**config.mk**
```make
export PLATFORM = ihp-sg13g2
export DESIGN_NAME = hazard_scoreboard_flat
export DESIGN_NICKNAME = d
export VERILOG_FILES = /design/src/rtl/hazard_scoreboard_if.sv /design/src/rtl/hazard_scoreboard.sv /design/src/flat_wrapper.sv
export SDC_FILE = /design/constraint.sdc
export NUM_CORES = 1
export LEC_CHECK = 0
export BUFFER_PORTS_ARGS = -buffer_cell sg13g2_buf_4
export CORE_AREA = 24 24 89 92
export DETAILED_ROUTE_END_ITERATION = 10
export DIE_AREA = 0 0 113 116
export PLACE_DENSITY_LB_ADDON = 0.12
export SLEW_MARGIN = 20
export SYNTH_ARGS = -nofsm -noshare
export SYNTH_HDL_FRONTEND = slang
export SYNTH_SLANG_ARGS = --single-unit
```
**constraint.sdc**
```tcl
create_clock -name clk -period 1.9 [get_ports clk]
set_input_delay 0 -clock clk [delete_from_list [all_inputs] [get_ports clk]]
set_output_delay 0 -clock clk [all_outputs]
set_load 0.01 [all_outputs]
```
**src/rtl/hazard_scoreboard_if.sv**
```systemverilog
// ID-stage hazard bus: instruction descriptor in, forward selects and stall out.
// The master drives the ID instruction; the slave (scoreboard) answers combinationally.
interface hazard_scoreboard_if #(
   parameter int unsigned STAGES = 3,
   parameter int unsigned AREG   = 5,
   parameter int unsigned NSRC   = 2,
   parameter int unsigned SELW   = 3
);
   logic                   id_valid;
   logic [NSRC*AREG-1:0]   id_src;
   logic [NSRC-1:0]        id_src_used;
   logic [AREG-1:0]        id_dst;
   logic                   id_wr;
   logic                   id_load;
   logic                   id_flush;
   logic                   stall;
   logic [NSRC*SELW-1:0]   fwd_sel;
   logic [STAGES-1:0]      busy_mask;

   modport master (
      output id_valid, id_src, id_src_used, id_dst, id_wr, id_load, id_flush,
      input  stall, fwd_sel, busy_mask
   );

   modport slave (
      input  id_valid, id_src, id_src_used, id_dst, id_wr, id_load, id_flush,
      output stall, fwd_sel, busy_mask
   );
endinterface

```
**src/rtl/hazard_scoreboard.sv**
```systemverilog
// Pipeline write scoreboard: per-operand forward selects and load-use stall for ID.
// Optional HAZARD_STALL_CNT_EN adds a saturating 32-bit stall cycle counter.
module hazard_scoreboard #(
   parameter int unsigned STAGES     = 3,
   parameter int unsigned AREG       = 5,
   parameter int unsigned NSRC       = 2,
   parameter int unsigned LOAD_STAGE = 1,
   parameter int unsigned SELW       = 3
) (
   input  logic               clk,
   input  logic               reset,
   hazard_scoreboard_if.slave idBus
`ifdef HAZARD_STALL_CNT_EN
   ,
   output logic [31:0]        stall_cnt
`endif
);

   localparam int unsigned CNTW = 32;

   typedef struct packed {
      logic            v;
      logic            wr;
      logic            ld;
      logic [AREG-1:0] dst;
   } entryT;

   entryT               entries [STAGES];
   entryT               newEntry;
   logic [STAGES-1:0]   live;
   logic [STAGES-1:0]   busyMask;
   logic [NSRC-1:0]     opHaz;
   logic [NSRC*SELW-1:0] selRaw;
   logic [NSRC*SELW-1:0] fwdSel;
   logic                stallNow;
   logic                accept;

   // Live entries are the ones that will actually update a non-zero register.
   always_comb begin
      live     = '0;
      busyMask = '0;
      for (int k = 0; k < int'(STAGES); k++) begin
         busyMask[k] = entries[k].v && entries[k].wr;
         live[k]     = busyMask[k] && (entries[k].dst != '0);
      end
   end

   // Scan oldest to youngest so the youngest match is the one left standing.
   always_comb begin
      opHaz  = '0;
      selRaw = '0;
      for (int i = 0; i < int'(NSRC); i++) begin
         if (idBus.id_src_used[i]) begin
            for (int k = int'(STAGES) - 1; k >= 0; k--) begin
               if (live[k] && (entries[k].dst == idBus.id_src[i*AREG +: AREG])) begin
                  selRaw[i*SELW +: SELW] = SELW'(k + 1);
                  opHaz[i]               = entries[k].ld && (k < int'(LOAD_STAGE));
               end
            end
         end
      end
   end

   // Flush and reset both override a pending load-use hazard.
   always_comb begin
      stallNow = !reset && idBus.id_valid && !idBus.id_flush && (|opHaz);
      fwdSel   = selRaw;
      for (int i = 0; i < int'(NSRC); i++) begin
         if (stallNow && opHaz[i]) begin
            fwdSel[i*SELW +: SELW] = '0;
         end
      end
   end

   always_comb begin
      accept   = idBus.id_valid && !idBus.id_flush && !stallNow;
      newEntry = '0;
      if (accept) begin
         newEntry.v   = 1'b1;
         newEntry.wr  = idBus.id_wr;
         newEntry.ld  = idBus.id_load;
         newEntry.dst = idBus.id_dst;
      end
   end

   assign idBus.stall     = stallNow;
   assign idBus.fwd_sel   = fwdSel;
   assign idBus.busy_mask = busyMask;

   // Older entries always advance; a stall only replaces the incoming entry with a bubble.
   always_ff @(posedge clk) begin
      if (reset) begin
         for (int k = 0; k < int'(STAGES); k++) begin
            entries[k] <= '0;
         end
      end else begin
         entries[0] <= newEntry;
         for (int k = 1; k < int'(STAGES); k++) begin
            entries[k] <= entries[k-1];
         end
      end
   end

`ifdef HAZARD_STALL_CNT_EN
   logic [CNTW-1:0] stallCnt;

   always_ff @(posedge clk) begin
      if (reset) begin
         stallCnt <= '0;
      end else if (stallNow && (stallCnt != '1)) begin
         stallCnt <= stallCnt + CNTW'(1);
      end
   end

   assign stall_cnt = stallCnt;
`endif

endmodule

```
**src/flat_wrapper.sv**
```systemverilog
// flat-port wrapper written by rule: the top's interface ports become plain ports
module hazard_scoreboard_flat 
#(
   parameter int unsigned STAGES     = 3,
   parameter int unsigned AREG       = 5,
   parameter int unsigned NSRC       = 2,
   parameter int unsigned LOAD_STAGE = 1,
   parameter int unsigned SELW       = 3
)
  (clk, reset, idBus_id_valid, idBus_id_src, idBus_id_src_used, idBus_id_dst, idBus_id_wr, idBus_id_load, idBus_id_flush, idBus_stall, idBus_fwd_sel, idBus_busy_mask);
  hazard_scoreboard_if #(.STAGES(STAGES), .AREG(AREG), .NSRC(NSRC), .SELW(SELW)) idBus_i ();
  input  logic clk;
  input  logic reset;
  input wire logic [$bits(idBus_i.id_valid)-1:0] idBus_id_valid;
  input wire logic [$bits(idBus_i.id_src)-1:0] idBus_id_src;
  input wire logic [$bits(idBus_i.id_src_used)-1:0] idBus_id_src_used;
  input wire logic [$bits(idBus_i.id_dst)-1:0] idBus_id_dst;
  input wire logic [$bits(idBus_i.id_wr)-1:0] idBus_id_wr;
  input wire logic [$bits(idBus_i.id_load)-1:0] idBus_id_load;
  input wire logic [$bits(idBus_i.id_flush)-1:0] idBus_id_flush;
  output wire logic [$bits(idBus_i.stall)-1:0] idBus_stall;
  output wire logic [$bits(idBus_i.fwd_sel)-1:0] idBus_fwd_sel;
  output wire logic [$bits(idBus_i.busy_mask)-1:0] idBus_busy_mask;
  assign idBus_i.id_valid = idBus_id_valid;
  assign idBus_i.id_src = idBus_id_src;
  assign idBus_i.id_src_used = idBus_id_src_used;
  assign idBus_i.id_dst = idBus_id_dst;
  assign idBus_i.id_wr = idBus_id_wr;
  assign idBus_i.id_load = idBus_id_load;
  assign idBus_i.id_flush = idBus_id_flush;
  assign idBus_stall = idBus_i.stall;
  assign idBus_fwd_sel = idBus_i.fwd_sel;
  assign idBus_busy_mask = idBus_i.busy_mask;
  hazard_scoreboard #(.STAGES(STAGES), .AREG(AREG), .NSRC(NSRC), .LOAD_STAGE(LOAD_STAGE), .SELW(SELW)) u_core (.clk(clk), .reset(reset), .idBus(idBus_i));
endmodule
```
Word-level counts from Yosys, hierarchy flattened
Memory sizes are Yosys's and may differ from the RTL's.
Index checks and enable logic that the tools add are counted.
- bits in registers: 0
- bits in writable memories: 24
- word-level logic and storage cells: 57
- memories: 1
- memories (name ; words ; width ; read ports ; clocked after Yosys merged registers in ; wr ports ; RTL line ; RTL):
    u_core.entries ; 3 ; 8 ; 3 ; 0 ; 3 ; hazard_scoreboard.sv:28 ; entryT entries [STAGES];
- eq/ne operators: 6
- muxes and demuxes: 21
- bitwise logic cells: 3
- reduce and logical (&&, ||, !) cells: 26
- operators with widths (cell ; number):
    $mux 8 ; 4
    $eq 5x5->1 ; 6
    $logic_and 1x1->1 ; 19
    $reduce_bool 5->1 ; 3
    $mux 2 ; 6
    $mux 3 ; 4
    $mux 1 ; 7
    $logic_not 1->1 ; 3
    $or 1x1->1 ; 3
    $reduce_or 2->1 ; 1

Depth between registers and ports, before layout
Gate-level depths: netlist of run 1.
An unclocked memory read counts as a cell.
- word-level depth: 12
- gate-level depth with buffers: 6
- mapped depth without buffers: 5

Least setup slack after synthesis of run 1
OpenSTA, ideal clock, no wires.
- path kind: register to register
- from: memory u_core.entries[0][4] in the netlist's numbering
- to: memory u_core.entries[0][0] in the netlist's numbering
- setup time: 0.118 ns
- data arrival time: 0.793 ns
- path slack: 0.989 ns
- stages on the path, launching flop included: 7
- path buffers: 1
- period minus slack after synthesis: 0.911 ns
- path through: dfrbpq_1 > xor2_1 > nor4_2 > a22oi_1 > o21ai_1 > buf_2 > nor2_1
- RTL lines (element ; RTL line):
    from (decl) ; hazard_scoreboard.sv:28

==> results.md, run 1 <==
* WHS at 0.166 ns
* First-pass GRT wire length at a little under 7000 um
* WP data arrival at about 1.3 ns
* Cell type with the highest aggregate area in the netlist: dfrbpq_1
* Hold endpoint: u_core.entries[0][4]
* Setup-failing EPs final at 0
* Final Max Slew Viols at 0
* Clock-pin slew on the worst setup and hold paths at roughly 0.07 ns
* Initial DRC count at 53
* Worst Hold Depth at 4
* FF-to-FF path depth at 5
* Die area at 0.0131 mm^2
* Max Cap Viol at 0
* Leak pwr at 89.9 nW
* Worst hold path type: input pin to flop
* Routability cong. at around 0.54
* Multi-input logic area at about 0.0010 mm^2
* Outcome: finished, final reports clean
* Syn-to-layout area delta at 33.9%
* Initial antenna violation count at 0
* CTS Buf Count at 5
* Final worst slack at 0.639 ns
* Peak supply drop at 0.00285 V
* Die outline height at roughly 120 um
* Diodes inserted at 0
* Post-route ant nets at 0
* Grt ovf at 0
* Die Wd at about 110 um
* Synth area leaders: dfrbpq_1 (48%), xor2_1 (12%), xnor2_1 (7.8%), nor2b_1 (5.3%), nor2_1 (4.5%)
* Largest Register: u_core.entries
* # port buffers at 30
* Final Skew at 0.00778 ns
* Yosys cell types at 22
* Min-delay src: idBus_id_flush
* Nets at 223
* Gates resized, CTS repair at 0
* Worst Tran Pin Value at 0.346 ns
* Vias/cell at 5.09
* Vias at 1017
* Largest regs: u_core.entries x22
* Req. time, crit path at 1.90 ns
* Yosys warns at 2
* Post-synth top area share at 48.2%
* Main flop type after synthesis: dfrbpq_1
* Total area of sequential cells at between 0.001 and 0.0015 mm^2
* Final period utilization at about two thirds
* Post-Route Utilization at between 70% and 80%
* Core Area at 0.00416 mm^2
* Vias in the first global route at 1048
* Max Buffers Root-to-Sink at 2
* Residual DRC at 0
* Clk Latency, worst-skew pair at between 0.15 and 0.2 ns
* Fillers at 210
* Post-Synthesis Cell Area at 0.00224 mm^2
* Avg Cell Area, Syn at 16.4 um^2
* Worst R2R Setup Slack at around 0.72 ns
* Avg WL per Cell at 22.0 um
* RR Startpoint: u_core.entries[0][2]
* Final Hold Fails at 0
* Syn Inst Count at approximately 140
* Worst setup SP type: flop
* Total power at ~900 uW
* Rel. slew slack at 86.2%
* Post-place setup slack at 0.754 ns
* Crit end category: output port
* Initial Utilization at 53.7%
* Root Driver: buf_2
* CTS Sinks at 22
* H-tree levels at 2
* Setup TNS at 0 ns
* Max reg flops at 22
* Row cnt at 17
* RSZ-0062 raised after global routing: false
* Post-layout min period at 1.26 ns
* Most common cell in the netlist: dfrbpq_1
* Yosys reg bits at 22
* Fmax at slightly below 0.8 GHz
* Drt pass-1 iters at 4
* All-Layer GR Usage at under 10%
* Max-fanout violation count at 0
* Share of cells above drive strength 1 at a little under a fifth
* Pwr dens at 293 mW/mm^2
* Post-synthesis sequential area ratio at 48.2%
* R2r endpoint: u_core.entries[0][1]
* Top post-synthesis cells by count: dfrbpq_1 (22), xor2_1 (18), nor2_1 (14)
* Kind of critical path: flop to output port
* Post-DP HPWL at around 3700 um
* Largest net degree at the start of global routing at 9
* WL final at 4390 um
* Clock tree from TritonCTS: built
* IO Pins at 33
* Tapcells at 0
* Maximum fanout along the worst path at 3
-- metal layers --
metal | track usage (%) | wire length (um) | vias up | part of all wire, %
Metal1 | - | - | 555 | -
Metal2 | 13.4 | 2670 | 427 | 61
Metal3 | 6.83 | 1590 | 35 | 36
Metal4 | 0 | 132 | 0 | 3.0
Metal5 | 0 | 0 | - | 0
-- worst max-delay path by stage --
stage	startpoint	depth (start not counted)	to
after floorplan	u_core.entries[0][4]	6	u_core.entries[0][0]
after global placement	u_core.entries[0][4]	5	u_core.entries[0][5]
after detailed placement	u_core.entries[0][4]	5	u_core.entries[0][1]
final	u_core.entries[0][20]	6	idBus_fwd_sel[1]
after global routing	u_core.entries[0][20]	6	idBus_fwd_sel[1]
after CTS	u_core.entries[0][20]	6	idBus_fwd_sel[1]
-- report_power, final --
group	total [mW]	switching (mW)	internal, mW
Clock	0.146	0.0904	0.0557
Sequential	0.637	0.00478	0.632
Combinational	0.0941	0.0419	0.0522
-- layout by cell type, fill, tap and decap left out --
master,count
a21oi_1,5
a22oi_1,1
and2_1,4
and3_1,1
buf_1,1
buf_2,5
buf_4,30
dfrbpq_1,22
dlygate4sd3_1,8
inv_1,15
nand2_1,6
nand2b_1,2
nand4_1,6
nor2_1,14
nor2b_1,13
nor3_1,3
nor4_1,4
nor4_2,2
o21ai_1,3
or4_1,1
tiehi,22
tielo,2
xnor2_1,12
xor2_1,18
-- stage by stage --
| step | std cells | cell area (um^2) |
|---|---|---|
| 6_report | 200 | 3000 |
| 4_1_cts | 200 | 3000 |
| 2_1_floorplan | 158 | 2400 |
| 3_5_place_dp | 185 | 2810 |
| 3_3_place_gp | 185 | 2810 |
| 5_1_grt | 200 | 3000 |
-- cell type report --
cell class	instances	share of cell area [%]
flip-flops and latches	22	36.0
repair buffers	39	19.1
inverters	13	2.36
multi-input cells	95	34.8
clock inverters	2	0.363
clock buffers	5	1.51
tie cells	24	5.81
-- worst max-delay path, cell delays in order, from the launching register on --
cell,delay [ns]
dfrbpq_1,0.24
xnor2_1,0.12
nand4_1,0.16
nor4_1,0.20
nand2b_1,0.12
and3_1,0.13
buf_4,0.09
-- cell families (layout without fill, tap and decap cells) --
logic type / count (synthesis) / count (layout) / share of synthesized area [%]
other: 2 / 24 / 0.649
AOI/OAI and AO/OA: 9 / 9 / 3.73
and+or+nand+nor: 56 / 56 / 23.4
buffers and inverters: 17 / 59 / 4.54
xor gates and xnor gates: 30 / 30 / 19.5
DFF: 22 / 22 / 48.2
-- what timing repair did --
action / 4_1_cts / 5_1_grt
setup buffers: 0 / 0
hold endpoints to repair: 13 / 0
hold buffers: 8 / 0
No activity file was read; power rests on OpenSTA's default activity.
==> run 2, diff against run 1 <==
- CORE_AREA: 24 24 89 92 -> 24 24 94 97
- DIE_AREA: 0 0 113 116 -> 0 0 118 121
- clock period: 1.9 -> 1.1 ns (I/O delays scaled with it)
==> results.md, run 2 (synthesis gave the netlist of run 1 again) <==
* Outcome: finished with violations
* Failing checks: setup timing
* Leak pwr at 116 nW (+29%)
* Max-fanout violation count at 0 (unchanged)
* Metal2 wire length at 2740 um (+2.8%)
* Req. time, crit path at 1.10 ns (-0.80 ns)
* Pwr dens at 501 mW/mm^2 (+71%)
* Largest regs: u_core.entries x22
* Row cnt at 18 (+1)
* Final Skew at 0.00178 ns (-0.00601 ns)
* Clock-pin slew on the worst setup and hold paths at 0.04 ns (-0.03 ns)
* Avg WL per Cell at 21.0 um (-4.3%)
* Metal3 wire len at 1690 um (+6.0%)
* Commonest non-fill, non-tap cells in the layout: buf_4 (33), tiehi (22), xor2_1 (18), inv_1 (15), nor2_1 (14)
* Routability cong. at 0.529 (-1.4%)
* WP data arrival at 1.11 ns (-0.15 ns)
* First-pass GRT wire length at 6780 um (-1.9%)
* Post-place setup slack at 0.0393 ns (-0.715 ns)
* Post-layout min period at 1.11 ns
* Fmax at 0.902 GHz
* Residual DRC at 0 (unchanged)
* Drt pass-1 iters at 4 (unchanged)
* Max Buffers Root-to-Sink at 2 (unchanged)
* Worst setup SP type: flop
* Worst R2R Setup Slack at 0.04 ns (-0.68 ns)
* Setup-failing EPs final at 1 (+1)
* Commonest non-fill, non-tap cell in the layout: buf_4
* Final Hold Fails at 0 (unchanged)
* H-tree levels at 2 (unchanged)
* Diodes inserted at 0 (unchanged)
* Syn-to-layout area delta at 44.4%
* FF-to-FF path depth at 7 (+2)
* Metal4 GRT Util at 0% (unchanged)
* CP Launch Point: u_core.entries[0][17]
* Vias at 1029 (+1.2%)
* Setup TNS at -0.00903 ns (-0.00903 ns)
* RSZ-0062 raised after global routing: true
* Clk Latency, worst-skew pair at 0.19 ns (about the same)
* Root Driver: buf_4
* Post-route ant nets at 0 (unchanged)
* Routed Metal4 length at 25 um (-81%)
* Grt ovf at 0 (unchanged)
* Total power at 1.62 mW (+84%)
* Initial Utilization at 47.2% (-6.5 points)
* RR Startpoint: u_core.entries[0][0]
* CTS Buf Count at 5 (unchanged)
* Grt Metal3 use at 6.19% (-0.65 points)
* Core Area at 0.00474 mm^2 (+14%)
* Final Max Slew Viols at 0 (unchanged)
* Nets at 235 (+5.4%)
* Vias/cell at 4.85 (-4.5%)
* R2r endpoint: u_core.entries[0][5]
* Peak supply drop at 0.00586 V (+110%)
* Share of cells above drive strength 1 at 29.2% (+11 points)
* Busiest layer in global routing: Metal2
* Post-DP HPWL at 3680 um (+0.28%)
* All-Layer GR Usage at 4.50% (-0.39 points)
* IO Pins at 33 (unchanged)
* Max Cap Viol at 0 (unchanged)
* Final period utilization at 101%
* Largest Register: u_core.entries
* Die area at 0.0143 mm^2 (+8.9%)
* Vias in the first global route at 1027 (-2.0%)
* Min-delay src: reset
* Worst hold path type: input pin to flop
* Metal2 usage at 12.7% (-0.67 points)
* Die outline height at 121 um (+4.3%)
* Rel. slew slack at 91.2% (+4.9 points)
* Maximum fanout along the worst path at 3 (unchanged)
* Worst Hold Depth at 3 (-1)
* Largest net degree at the start of global routing at 9 (unchanged)
* Worst Tran Pin Value at 0.222 ns (-0.124 ns)
* Initial DRC count at 67 (+26%)
* Clock tree from TritonCTS: built
* Final worst slack at -0.00903 ns (-0.648 ns)
* Die Wd at 118 um (+4.4%)
* Initial antenna violation count at 0 (unchanged)
* Max reg flops at 22 (unchanged)
* Tapcells at 0 (unchanged)
* WL final at 4460 um (+1.4%)
* # port buffers at 30 (unchanged)
* Kind of critical path: flop to output port
* CTS Sinks at 22 (unchanged)
* Hold endpoint: u_core.entries[0][17]
* Crit end category: output port
-- run 2: cell types whose count changed in the layout (fill, tap and decap cells not counted), moves of 2 or more --
| cell | change |
|---|---|
| nor4_1 | -4 |
| dfrbpq_1 | -11 |
| buf_4 | +3 |
| dfrbpq_2 | +11 |
| nor4_2 | +4 |
| a21oi_2 | +3 |
| buf_2 | -2 |
| a21oi_1 | -3 |
| buf_1 | +9 |
| buf_8 | +3 |
-- run 2: worst max-delay path, stage by stage, from the launching register on --
cell and delay, ns:
dfrbpq_2 0.20, xnor2_1 0.09, nand4_1 0.17, nor4_2 0.14, nand2b_1 0.11, and3_1 0.13
buf_8 0.08
-- run 2: layout make-up --
type | count | area (um^2)
clock buffers | 5 | 72.6
flip-flops and latches | 22 | 1100
multi-input cells | 95 | 1110
fillers | 236 | 1510
inverters | 13 | 70.8
tie cells | 24 | 174
repair buffers | 51 | 691
clock inverters | 2 | 10.9
-- run 2: power by group --
| group | total [mW] | switching [mW] | internal, mW |
|---|---|---|---|
| logic | 0.168 | 0.0736 | 0.0939 |
| clock network | 0.339 | 0.167 | 0.173 |
| registers | 1.11 | 0.00895 | 1.10 |
-- run 2: worst max path at each step --
stage | to | slack (ns) | cells past startpoint
2_1_floorplan | u_core.entries[0][0] | 0.19 | 6
3_3_place_gp | u_core.entries[0][6] | 0.06 | 6
3_5_place_dp | u_core.entries[0][6] | 0.04 | 6
4_1_cts | idBus_fwd_sel[1] | -0.03 | 6
5_1_grt | idBus_fwd_sel[1] | -0.08 | 6
6_report | idBus_fwd_sel[1] | -0.009 | 6
-- run 2: per-layer routing --
metal	part of all wire (%)	up-vias
Metal2	62	434
Metal3	38	12
Metal4	0.56	0
Metal5	0	-
Metal1	-	583
-- run 2: what timing repair did --
action / CTS / global route
hold endpoints to repair: 7 / 0
pin swaps: 11 / 17
hold buffers: 7 / 0
setup buffers: 8 / 3
resized for setup: 13 / 14
endpoints found under the setup margin: 3 / 13
-- run 2: through the flow --
| stage | instances | hold WS [ns] | util, % | cell area, um^2 |
|---|---|---|---|---|
| 6_report | 212 | 0.115 | 68.2 | 3230 |
| 5_1_grt | 212 | 0.126 | 68.2 | 3230 |
| 4_1_cts | 209 | 0.112 | 66.1 | 3130 |
| 3_5_place_dp | 187 | 0.149 | 59.6 | 2820 |
| 3_3_place_gp | 187 | 0.147 | 59.6 | 2820 |
| 2_1_floorplan | 158 | 0.0528 | - | 2400 |
==> run 3, diff against run 2 <==
- GPL_TIMING_DRIVEN: not set -> 0
==> results.md, run 3 (synthesis gave the netlist of run 1 again) <==
* Worst R2R Setup Slack at 0.05 ns (about the same)
* Fmax at 0.851 GHz (-5.6%)
* Post-route ant nets at 0 (unchanged)
* Avg WL per Cell at 21.8 um (+3.9%)
* Vias at 1036 (+0.68%)
* Final Skew at 0.00318 ns (+0.00140 ns)
* WL final at 4630 um (+3.9%)
* Cell family with most CP delay: simple AND/OR/NAND/NOR gates
* Worst Tran Pin Value at 0.234 ns (+0.0121 ns)
* Worst Hold Depth at 5 (+2)
* Clock-pin slew on the worst setup and hold paths at 0.04 ns (about the same)
* Root Driver: buf_4
* Vias/cell at 4.89 (+0.68%)
* Cells along the critical path: xnor2_1 > nand4_1 > nor4_2 > nand2b_1 > and3_1 > buf_8
* Req. time, crit path at 1.10 ns (about the same)
* Hold endpoint: u_core.entries[0][7]
* Row cnt at 18 (unchanged)
* All-Layer GR Usage at 4.73% (+0.24 points)
* Setup TNS at -0.173 ns (-0.164 ns)
* Final period utilization at 107% (+5.9 points)
* Final worst slack at -0.0744 ns (-0.0654 ns)
* Initial antenna violation count at 0 (unchanged)
* Drt pass-1 iters at 4 (unchanged)
* R2r endpoint: u_core.entries[0][1]
* Rel. slew slack at 90.7% (-0.48 points)
* Post-place instance area at 0.00284 mm^2 (+0.58%)
* Initial DRC count at 55 (-18%)
* Max reg flops at 22 (unchanged)
* Die Wd at 118 um (unchanged)
* Min-delay src: idBus_id_flush
* Slowest-stage cell, CP: dfrbpq_2
* H-tree levels at 2 (unchanged)
* Grt ovf at 0 (unchanged)
* Pwr dens at 503 mW/mm^2 (+0.54%)
* CTS Sinks at 22 (unchanged)
* RSZ-0062 raised after global routing: true
* IO Pins at 33 (unchanged)
* Die outline height at 121 um (unchanged)
* Peak supply drop at 0.00368 V (-37%)
* RR Startpoint: u_core.entries[0][3]
* Initial Utilization at 47.2% (unchanged)
* CP bufs+invs at 1 (unchanged)
* Critical Path Max Stage Delay at 0.20 ns (about the same)
* Core Area at 0.00474 mm^2 (unchanged)
* Largest regs: u_core.entries x22
* # port buffers at 30 (unchanged)
* First-pass GRT wire length at 7140 um (+5.2%)
* Failing checks: setup timing
* Worst hold path type: input pin to flop
* Largest net degree at the start of global routing at 9 (unchanged)
* Outcome: finished with violations
* Clock tree from TritonCTS: built
* Final Max Slew Viols at 0 (unchanged)
* Residual DRC at 0 (unchanged)
* Maximum fanout along the worst path at 2 (-1)
* Tapcells at 0 (unchanged)
* Diodes inserted at 0 (unchanged)
* Setup-failing EPs final at 5 (+4)
* Largest Register: u_core.entries
* Vias in the first global route at 1110 (+8.1%)
* Fillers at 243 (+3.0%)
* Nets at 235 (unchanged)
* Clk Latency, worst-skew pair at 0.19 ns (about the same)
* CTS Buf Count at 5 (unchanged)
* FF-to-FF path depth at 6 (-1)
* Routability cong. at 0.529 (about the same)
* Die area at 0.0143 mm^2 (unchanged)
* Syn-to-layout area delta at 43.8%
* Max Buffers Root-to-Sink at 2 (unchanged)
* Share of cells above drive strength 1 at 27.8% (-1.4 points)
* Commonest non-fill, non-tap cell in the layout: buf_4
* Final Hold Fails at 0 (unchanged)
* Max-fanout violation count at 0 (unchanged)
* Post-layout min period at 1.17 ns (+0.0654 ns)
* WP data arrival at 1.17 ns (+0.06 ns)
* Post-DP HPWL at 3760 um (+2.3%)
* Max Cap Viol at 0 (unchanged)
* Crit end category: output port
* Kind of critical path: flop to output port
* Fin area at 0.00322 mm^2 (-0.39%)
* Commonest non-fill, non-tap cells in the layout: buf_4 (33), tiehi (22), xor2_1 (18), inv_1 (15), nor2_1 (14)
* WHS at 0.173 ns (+0.0573 ns)
* Leak pwr at 115 nW (-0.37%)
* Worst setup SP type: flop
[run 3: per-stage QoR]
| step | instances | util, % | total power, mW | worst slack (ns) |
|---|---|---|---|---|
| after floorplan | 158 | - | 1.19 | 0.189 |
| after global placement | 188 | 59.8 | 1.25 | 0.0963 |
| after detailed placement | 189 | 60.0 | 1.26 | 0.0530 |
| after CTS | 210 | 66.6 | 1.63 | -0.0606 |
| after global routing | 212 | 67.9 | 1.69 | -0.210 |
| final | 212 | 67.9 | 1.62 | -0.0744 |
[run 3: worst max path at each step]
| stage | from | endpoint | slack [ns] | depth (start not counted) |
|---|---|---|---|---|
| 3_5_place_dp | u_core.entries[0][20] | idBus_fwd_sel[1] | 0.05 | 6 |
| 4_1_cts | u_core.entries[0][16] | idBus_fwd_sel[1] | -0.06 | 6 |
| 5_1_grt | u_core.entries[0][20] | idBus_fwd_sel[1] | -0.21 | 6 |
| 3_3_place_gp | u_core.entries[0][4] | u_core.entries[0][6] | 0.1 | 6 |
| 6_report | u_core.entries[0][20] | idBus_fwd_sel[1] | -0.07 | 6 |
| 2_1_floorplan | u_core.entries[0][4] | u_core.entries[0][0] | 0.19 | 6 |
[run 3: routing by layer]
layer / track usage, % / wire, um / up-vias / share of wire, %
Metal4: 0.0677 / 100 / 0 / 2.2
Metal5: 0 / 0 / - / 0
Metal1: - / - / 582 / -
Metal2: 13.2 / 2870 / 432 / 62
Metal3: 6.61 / 1660 / 22 / 36
[run 3: final cells by class]
cell class                 instances  area [um^2]  share of cell area, %
clock inverter                     2         10.9                  0.338
clock buffer                       5         72.6                   2.26
inverter                          13         70.8                   2.20
tie                               24          174                   5.41
buffer                             4         36.3                   1.13
timing repair buffer              47          666                   20.7
sequential                        22         1090                   34.0
multi-input combinational         95         1090                   34.0
[run 3: where the power goes]
group / switching (mW) / internal (mW)
logic: 0.0739 / 0.0942
clock network: 0.170 / 0.173
registers: 0.00845 / 1.10
[run 3: worst reg2reg max path, stage delays in order, from the launching register on]
cell and delay [ns]:
dfrbpq_2 0.21, xor2_1 0.14, nor4_2 0.16, a22oi_1 0.12, o21ai_1 0.13, buf_4 0.14, nor2_1 0.04
[run 3: what timing repair did]
item / 4_1_cts / 5_1_grt
setup buffers: 6 / 2
setup endpoints to repair: 4 / 6
pin swaps: 9 / 7
endpoints found under the hold margin: 11 / 0
hold buffers: 8 / 0
gates resized for setup: 14 / 8
